[src/rtl/result_capture_fifo.sv]
// Result capture FIFO: buffers 20-bit datapath results and keeps a running sum and
// saturating count of accepted words. Define CAPTURE_PARITY_EN to store even parity per entry.
module result_capture_fifo #(
  parameter int unsigned DATA_W = 20,
  parameter int unsigned DEPTH  = 4,
  parameter int unsigned SUM_W  = 24,
  parameter int unsigned CNT_W  = 8
) (
  input  logic                     clk,
  input  logic                     rst,
  input  logic                     in_valid,
  input  logic [DATA_W-1:0]        in_data,
  output logic                     in_ready,
  output logic                     out_valid,
  output logic [DATA_W-1:0]        out_data,
  input  logic                     out_ready,
  input  logic                     clear,
  output logic [SUM_W-1:0]         sum,
  output logic [CNT_W-1:0]         count,
  output logic                     sat,
  output logic [$clog2(DEPTH):0]   level
`ifdef CAPTURE_PARITY_EN
  ,
  output logic                     out_parity
`endif
);

  localparam int unsigned PTR_W = $clog2(DEPTH);
  localparam int unsigned LVL_W = PTR_W + 1;
`ifdef CAPTURE_PARITY_EN
  localparam int unsigned ENTRY_W = DATA_W + 1;
`else
  localparam int unsigned ENTRY_W = DATA_W;
`endif

  logic [ENTRY_W-1:0] mem [DEPTH];
  logic [PTR_W-1:0]   wr_ptr;
  logic [PTR_W-1:0]   rd_ptr;
  logic               push_c;
  logic               pop_c;
  logic [ENTRY_W-1:0] wr_entry_c;
  logic [ENTRY_W-1:0] head_c;

  // Handshake status comes from registered occupancy only, so out_ready never reaches in_ready.
  assign in_ready  = (level != LVL_W'(DEPTH));
  assign out_valid = (level != '0);
  assign push_c    = in_valid && in_ready;
  assign pop_c     = out_valid && out_ready;

`ifdef CAPTURE_PARITY_EN
  assign wr_entry_c = {^in_data, in_data};
`else
  assign wr_entry_c = in_data;
`endif

  assign head_c   = mem[rd_ptr];
  assign out_data = head_c[DATA_W-1:0];
`ifdef CAPTURE_PARITY_EN
  assign out_parity = head_c[DATA_W];
`endif

  // Storage, pointers and occupancy; reset wipes contents so the head reads zero.
  always_ff @(posedge clk) begin
    if (rst) begin
      for (int i = 0; i < DEPTH; i++) mem[i] <= '0;
      wr_ptr <= '0;
      rd_ptr <= '0;
      level  <= '0;
    end else begin
      if (push_c) begin
        mem[wr_ptr] <= wr_entry_c;
        wr_ptr      <= wr_ptr + PTR_W'(1);
      end
      if (pop_c) rd_ptr <= rd_ptr + PTR_W'(1);
      if (push_c && !pop_c)      level <= level + LVL_W'(1);
      else if (pop_c && !push_c) level <= level - LVL_W'(1);
    end
  end

  // Checksum statistics; clear takes effect first so a same-cycle push is counted afresh.
  always_ff @(posedge clk) begin
    if (rst) begin
      sum   <= '0;
      count <= '0;
      sat   <= 1'b0;
    end else if (clear) begin
      sum   <= push_c ? SUM_W'(in_data) : '0;
      count <= push_c ? CNT_W'(1) : '0;
      sat   <= 1'b0;
    end else if (push_c) begin
      sum <= sum + SUM_W'(in_data);
      if (count == {CNT_W{1'b1}}) sat <= 1'b1;
      else                        count <= count + CNT_W'(1);
    end
  end

endmodule

[config.mk]
export PLATFORM = ihp-sg13g2
export DESIGN_NAME = result_capture_fifo
export DESIGN_NICKNAME = d
export VERILOG_FILES = /design/src/rtl/result_capture_fifo.sv
export SDC_FILE = /design/constraint.sdc
export NUM_CORES = 1
export LEC_CHECK = 0
export ABC_AREA = 0
export BUFFER_PORTS_ARGS = -buffer_cell sg13g2_buf_2
export CAP_MARGIN = 0
export CORE_MARGIN = 20
export CORE_UTILIZATION = 45
export CTS_CLUSTER_SIZE = 8
export DETAILED_ROUTE_END_ITERATION = 12
export GPL_TIMING_DRIVEN = 0
export PLACE_DENSITY = 0.73
export SYNTH_ARGS = -nofsm -noshare
export SYNTH_HDL_FRONTEND = slang
export SYNTH_SLANG_ARGS = --single-unit
[constraint.sdc]
create_clock -name clk -period 2 [get_ports clk]
set_input_delay 0.3 -clock clk [delete_from_list [all_inputs] [get_ports clk]]
set_output_delay 0.3 -clock clk [all_outputs]
set_load 0.05 [all_outputs]
==> results of run 1 <==
metrics by stage:
step	utilization	worst slack (ps)	power (W)	instance area, sq um	TNS, ps
final	0.591	107	0.00776	16800	0
after global routing	0.591	-11.7	0.00798	16800	-14.0
after CTS	0.589	10.2	0.00777	16800	0
after detailed placement	0.535	-205	0.00444	15200	-1090
after global placement	0.518	29.9	0.00438	14800	0
after floorplan	-	198	0.00418	14100	0
synthesized netlist by cell type, drive strengths merged:
master / count / share of area
and3: 3 / 0.0029
buf: 85 / 0.055
nand3b: 4 / 0.0038
nor2: 63 / 0.035
o21ai: 114 / 0.078
nand3: 48 / 0.033
a21o: 4 / 0.0038
nor4: 8 / 0.0066
or3: 3 / 0.0029
nand2b: 14 / 0.0096
nand2: 162 / 0.089
a22oi: 22 / 0.018
a21oi: 53 / 0.037
or4: 1 / 0.0011
or2: 7 / 0.0048
inv: 34 / 0.014
xor2: 8 / 0.0088
dfrbpq: 122 / 0.45
and4: 4 / 0.0044
mux4: 20 / 0.058
nor2b: 9 / 0.0062
tiehi: 1 / 0.00055
mux2: 11 / 0.015
xnor2: 19 / 0.021
and2: 18 / 0.012
a221oi: 5 / 0.0055
nand4: 10 / 0.0082
nor3: 22 / 0.015
worst reg2reg max path: stages (launching register included):
cell      delay (ps)
dfrbpq_1         220
inv_1             90
a221oi_1         160
a221oi_1         100
buf_4            120
o21ai_1          130
nand4_1          180
o21ai_1          140
nand4_1          150
and4_1           140
buf_4            100
or3_1            140
a21oi_1           80
layout make-up:
class,instances,share of cell area
clock buffers,49,0.0893
plain buffers,85,0.0436
repair buffers,140,0.0686
tie cells,122,0.0526
multi-input cells,632,0.378
clock inverters,6,0.00194
flip-flops and latches,122,0.355
inverters,34,0.0110
power by group:
group,switching [W],internal (W),total [W]
Clock,0.000954,0.00238,0.00333
Combinational,0.000558,0.000385,0.000944
Sequential,0.0000478,0.00344,0.00349
Total,0.00156,0.00620,0.00776
sequential cells by signal (all words and copies together), names as in the netlist, named ones only:
| signal | flops |
|---|---|
| count | 8 |
| level | 3 |
| mem | 80 |
| rd_ptr | 2 |
| sat | 1 |
| sum | 24 |
| wr_ptr | 2 |
cells by family after synthesis:
kind of cell / Yosys count
AND/OR/NAND/NOR: 376
flip-flops: 122
buffers and inverters: 119
XOR/XNOR: 27
multiplexers: 31
other: 1
AO/OA/AOI/OAI: 198
timing repair:
action                                  CTS  global route
setup buffers                             0             3
gates resized for setup                   2            10
endpoints found under the setup margin   12            56
pin swaps                                 0             1
per-layer routing:
metal,wire (um),up-vias,global-route usage
Metal2,15900,3268,0.233
Metal3,15000,268,0.161
Metal1,-,3605,-
Metal5,171,-,0.00140
Metal4,1960,9,0.00574
final timing paths:
path | endpoint | cells after the start
setup reg to reg | sum[23] | 12
setup / recovery | sum[23] | 12
hold / removal | mem[2][2] | 3
hold reg to reg | mem[3][5] | 2
==> out/qor.yml, run 1 <==
startpoint_type: "flip-flop"
cts.root.buffer_cell: "buf_8"
vias_per_cell: 6.01
drc: 0
fin_crit_sh: 0.947
layout_common_cells: "160 x nand2_1, 129 x buf_1, 122 x dfrbpq_1, 122 x tiehi, 114 x o21ai_1"
cp_top_family: "compound AO/OA/AOI/OAI gates"
critPathSlowestCell: "dfrbpq_1"
drive_gt1_frac: 0.128
dpl.hpwl_mm: 25.8
path_clk_slew_ps: 20
io_pins: 83
critPathKind: "reg -> reg"
relSlewSlack: 0.863
grt_max_degree: 17
ir_drop_mv: 11.8
required_ps: 2230
cts_hold_buf: 0
final-setup-viol-count: 0
nNetsFinal: 1211
r2r_start: "sum[3]"
maxSlewViolCount: 0
multi_input_area_sq_um: 6370
wl_mm: 33.1
critPathLaunch: "sum[3]"
diodes: 0
synth.distinct_cells: 35
slowest_delay_ps: 220
area_growth_pct: 27.2
max_slew.worst_pin.slew_ps: 344
grt_pass1_wl_mm: 49.7
num_rows: 44
dp_cells: 1132
hold_viol: 0
crit_buf_inv: 3
clock_skew_ps: 5.50
synth-simple-area-share: 0.235
power_density_nw_per_um2: 461
gp_congestion: 0.524
cp_max_fo: 7
tapCellCount: 0
crit_arrival_ps: 2120
worstHoldPathType: "in -> reg"
stdcell_count: 1190
cts.sink_count: 122
fillers: 1552
min_from: "in_data[2]"
final_common_cell: "nand2_1"
synthCells: 874
p_leak_nw: 821
synth_comb_area_leader: "simple AND/OR/NAND/NOR gates"
cap_violations: 0
outcome: "finished, violations left"
die_x_um: 212
grt_overflow_total: 0
drv_fanout: 1
initial_core_util: 0.465
synth_compound_area_frac: 0.142
firstDrtPassIters: 4
track_usage: 0.0982
ff_latch_area_sq_um: 5980
synth.avg_cell_area_sq_um: 15.2
grt_pass1_vias: 7179
die_area_sq_um: 44800
die_h_um: 212
synth_seq_area_share: 0.451
endpoint_kind: "flip-flop"
r2r_slack_ps: 110
clk_latency_ps: 370
ys_ff_latch: 122
cts_tree: "built"
port_buffers: 70
layout_min_cycle_time_ps: 1890
cts_inserted_buffers: 49
wl_per_cell_um: 27.8
clock_path_buffers: 3
drt_iter0_drc: 458
ys_warn_count: 1
max_freq_mhz: 528
synth-xor-area-share: 0.0296
antenna_found_initial: 0
violations: "fanout limit"
core_sq_um: 28500
ant_nets: 0
path_cells: "inv_1, a221oi_1, a221oi_1, buf_4, o21ai_1, nand4_1, o21ai_1, nand4_1, and4_1, buf_4, or3_1, a21oi_1"
synthMuxAreaShare: 0.0726
hold_ws_ps: 100
synth_area_sq_um: 13200
vias: 7150
h-tree-depth: 5
Power figures use the tool's default switching activity.
==> run 2, diff against run 1 <==
- PLACE_DENSITY: 0.73 -> not set
==> out/qor.yml, run 2 (synthesized netlist as in run 1, its figures left out) <==
grt_pass1_wl_mm: 50.9  # +2.4%
vias: 7111  # -0.55%
dpl.hpwl_mm: 26.4  # +2.1%
largest_register_ffs: 80  # unchanged
track_usage: 0.102  # +0.00368
port_buffers: 70  # unchanged
clock_skew_ps: 6.07  # +0.566 ps
drt_iter0_drc: 428  # -6.6%
ff_latch_area_sq_um: 5980  # about the same
core_sq_um: 28500  # unchanged
clock_path_buffers: 3  # unchanged
firstDrtPassIters: 5  # +1
grt-busiest-layer: "Metal2"
drv_fanout: 1  # unchanged
cp_max_fo: 8  # +1
placedInstanceArea_sq_um: 15200  # unchanged
crit_arrival_ps: 1550  # -570 ps
pre_cts_slack_ps: -170  # +34.2 ps
top_regs: "mem x80, sum x24, count x8"
nNetsFinal: 1208  # -0.25%
grt_max_degree: 17  # unchanged
fin_setup_tns_ps: 0  # unchanged
maxSlewViolCount: 0  # unchanged
grtUsagemetal3: 0.170  # +0.00904
power_density_nw_per_um2: 464  # +0.54%
endpoint_kind: "primary output"
outcome: "finished, violations left"
diodes: 0  # unchanged
cap_violations: 0  # unchanged
multi_input_area_sq_um: 6370  # about the same
io_pins: 83  # unchanged
r2r_start: "sum[2]"
die_x_um: 212  # unchanged
gr-usage-metal2: 0.243  # +0.00970
r2r_cells: 12  # unchanged
holdPathStages: 3  # unchanged
regMostFlops: "mem"
clk_latency_ps: 370  # about the same
cts.root.buffer_cell: "buf_8"
r2r-end: "sum[23]"
final_common_cell: "nand2_1"
worstHoldPathType: "in -> reg"
layout_min_cycle_time_ps: 1850  # -39.1 ps
drive_gt1_frac: 0.131  # +0.00285
layout_common_cells: "160 x nand2_1, 128 x buf_1, 122 x tiehi"
critPathKind: "reg -> out"
design_area_sq_um: 16800  # about the same
grt_overflow_total: 0  # unchanged
tapCellCount: 0  # unchanged
die_h_um: 212  # unchanged
cts_inserted_buffers: 49  # unchanged
grt_pass1_vias: 7161  # -0.25%
ant_nets: 0  # unchanged
wl_per_cell_um: 28.6  # +3.0%
vias_per_cell: 5.99  # -0.29%
use_metal4: 0.00297  # -0.00277
violations: "fanout limit"
fin_util: 0.590  # about the same
cts.sink_count: 122  # unchanged
num_rows: 44  # unchanged
ir_drop_mv: 7.34  # -38%
final-setup-viol-count: 0  # unchanged
area_growth_pct: 27.0  # about the same
fin_crit_sh: 0.927  # -0.0195
cts_tree: "built"
startpoint_type: "flip-flop"
drc: 0  # unchanged
path_clk_slew_ps: 20  # about the same
min_from: "in_data[1]"
rsz0062_at_grt: "no"
whs_endpoint: "mem[2][1]"
die_area_sq_um: 44800  # unchanged
r2r_slack_ps: 150  # +40 ps
p_leak_nw: 815  # -0.69%
hold_viol: 0  # unchanged
initial_core_util: 0.465  # unchanged
max_slew.worst_pin.slew_ps: 289  # -54.3 ps
max_freq_mhz: 539  # +2.1%
gp_congestion: 0.523  # -0.34%
fillers: 1576  # +1.5%
h-tree-depth: 5  # unchanged
required_ps: 1700  # -530 ps
antenna_found_initial: 0  # unchanged
fin_ws_ps: 146  # +39.1 ps
relSlewSlack: 0.885  # +0.0217
wl_mm: 33.9  # +2.7%
run 2: final cells by class:
cell class | count | share of cell area
Sequential cell | 122 | 0.355
Buffer | 84 | 0.0431
Inverter | 34 | 0.0111
Clock inverter | 6 | 0.00194
Multi-Input combinational cell | 632 | 0.379
Clock buffer | 49 | 0.0894
Timing Repair Buffer | 138 | 0.0677
Tie cell | 122 | 0.0526
run 2: per-layer routing:
metal	routed length, um	vias up
Metal1	-	3607
Metal2	16300	3307
Metal3	16000	193
Metal4	1640	4
Metal5	38	-
run 2: timing repair:
item,in CTS,in global routing
hold buffers,0,0
resized for setup,6,9
setup endpoints to repair,51,59
setup buffers,0,1
pin swaps,0,6
gates cloned,0,0
hold endpoints to repair,0,0
run 2: stage by stage:
step	instances	hold slack (ps)	power (W)
floorplan	995	262	0.00418
global placement	1065	272	0.00439
detailed placement	1132	280	0.00445
CTS	1187	83.7	0.00780
global route	1187	81.1	0.00802
finish	1187	103	0.00780
run 2: worst max-delay path by stage:
stage,from,slack [ps],end
finish,flip-flop,150,out_data[12]
global route,sum[3],5,sum[22]
CTS,level[0],30,mem[1][5]
detailed placement,in_data[1],-170,sum[23]
global placement,in_data[4],50,sum[23]
floorplan,level[0],200,count[6]
run 2: critical path: stages, from the launching register on:
cell and delay [ps]:
dfrbpq_1 160, buf_1 80, buf_1 190, buf_2 290, mux4_1 310, buf_2 150
run 2: where the power goes:
group	switching [W]	total [W]	internal [W]
sequential	0.0000468	0.00349	0.00344
combinational	0.000564	0.000948	0.000384
clock	0.000983	0.00336	0.00238
==> run 3, diff against run 2 <==
- PLACE_DENSITY_LB_ADDON: not set -> 0.12
==> out/qor.yml, run 3 (synthesized netlist as in run 1, its figures left out) <==
port_buffers: 70  # unchanged
fin_crit_sh: 0.945  # +0.0175
relSlewSlack: 0.875  # -0.00941
ff_latch_area_sq_um: 5980  # unchanged
path_clk_slew_ps: 30  # about the same
drv_fanout: 1  # unchanged
cp_top_family: "buffers and inverters"
layout_min_cycle_time_ps: 1890  # +35.1 ps
area_growth_pct: 27.1  # about the same
worstHoldPathType: "in -> reg"
initial_core_util: 0.465  # unchanged
power_w: 0.00779  # about the same
endpoint_kind: "primary output"
final_common_cell: "nand2_1"
fillers: 1575  # -0.063%
drc: 0  # unchanged
max_slew.worst_pin.slew_ps: 313  # +23.6 ps
num_rows: 44  # unchanged
cp_max_fo: 8  # unchanged
rsz0062_at_grt: "no"
fin_setup_tns_ps: 0  # unchanged
final-setup-viol-count: 0  # unchanged
power_density_nw_per_um2: 463  # about the same
vias: 7038  # -1.0%
regMostFlops: "mem"
ir_drop_mv: 8.56  # +17%
gp_congestion: 0.517  # -1.0%
outcome: "finished, violations left"
antenna_found_initial: 0  # unchanged
dpl.hpwl_mm: 26.5  # +0.46%
max_freq_mhz: 529  # -1.9%
die_x_um: 212  # unchanged
core_sq_um: 28500  # unchanged
dp_cells: 1132  # unchanged
cts.sink_count: 122  # unchanged
clock_skew_ps: 9.86  # +3.79 ps
drive_gt1_frac: 0.130  # about the same
grt_pass1_vias: 7147  # -0.20%
io_pins: 83  # unchanged
violations: "fanout limit"
tapCellCount: 0  # unchanged
slowest_delay_ps: 330  # +20 ps
maxSlewViolCount: 0  # unchanged
cts_inserted_buffers: 49  # unchanged
top_regs: "mem x80, sum x24, count x8"
startpoint_type: "flip-flop"
grt_pass1_wl_mm: 50.7  # -0.40%
critPathKind: "reg -> out"
stdcell_count: 1188  # +0.084%
required_ps: 1700  # about the same
h-tree-depth: 5  # unchanged
grt_max_degree: 17  # unchanged
p_leak_nw: 820  # +0.55%
cap_violations: 0  # unchanged
critPathSlowestCell: "mux4_1"
diodes: 0  # unchanged
path_cells: "buf_1, buf_1, buf_2, mux4_1, buf_2"
cts.root.buffer_cell: "buf_8"
track_usage: 0.101  # -0.000715
clk_latency_ps: 370  # about the same
wl_mm: 33.6  # -1.0%
crit_arrival_ps: 1590  # +40 ps
die_h_um: 212  # unchanged
hold_viol: 0  # unchanged
grt_overflow_total: 0  # unchanged
die_area_sq_um: 44800  # unchanged
cts_tree: "built"
fin_util: 0.590  # about the same
vias_per_cell: 5.92  # -1.1%
firstDrtPassIters: 4  # -1
drt_iter0_drc: 461  # +7.7%
nNetsFinal: 1209  # +0.083%
layout_common_cells: "160 x nand2_1, 126 x buf_1, 122 x tiehi"
crit_buf_inv: 4  # unchanged
clock_path_buffers: 3  # unchanged
ant_nets: 0  # unchanged
multi_input_area_sq_um: 6360  # -0.14%
largest_register_ffs: 80  # unchanged
wl_per_cell_um: 28.3  # -1.1%
run 3: changes by cell type in the layout (fill, tap and decap cells not counted), sizes merged:
| cell | previous run | this run |
|---|---|---|
| buf | 271 | 272 |
run 3: cell type report:
| type | instances | share of cell area |
|---|---|---|
| flip-flops and latches | 122 | 0.355 |
| plain buffers | 84 | 0.0432 |
| multi-input cells | 632 | 0.378 |
| clock inverters | 6 | 0.00194 |
| clock buffers | 49 | 0.0894 |
| repair buffers | 139 | 0.0684 |
| tie cells | 122 | 0.0526 |
| inverters | 34 | 0.0110 |
run 3: worst min-delay path, cell delays in order:
cell and delay (ps):
buf_16 60, nand2_1 30, o21ai_1 40
run 3: report_power, final:
part,internal (W),switching (W)
registers,0.00344,0.0000485
clock network,0.00238,0.000986
logic,0.000386,0.000554
run 3: path summary, 6_finish.rpt:
check	from	to	slack [ps]	cells after the start
setup / recovery	flip-flop	out_data[19]	110	5
hold reg to reg	mem[3][10]	mem[3][10]	280	2
setup reg to reg	sum[1]	sum[23]	170	12
hold / removal	in_data[2]	mem[2][2]	100	3
run 3: layer usage:
metal | vias to the layer above | GRT usage | wire length, um
Metal1 | 3616 | - | -
Metal2 | 3208 | 0.246 | 16400
Metal5 | - | 0 | 18
Metal3 | 210 | 0.164 | 15400
Metal4 | 4 | 0.00445 | 1740
run 3: stage by stage:
stage | instance area [sq um] | worst slack [ps] | hold slack [ps]
after floorplan | 14100 | 198 | 262
after global placement | 14800 | 55.4 | 273
after detailed placement | 15200 | -183 | 277
after CTS | 16800 | 12.7 | 75.6
after global routing | 16800 | 15.9 | 71.0
final | 16800 | 111 | 105
run 3: what timing repair did:
action                                 CTS  global route
hold buffers                             0             0
pin swaps                                0             3
gates resized for setup                  7             8
cloned                                   0             0
setup endpoints to repair               63            77
endpoints found under the hold margin    0             0
setup buffers                            0             2
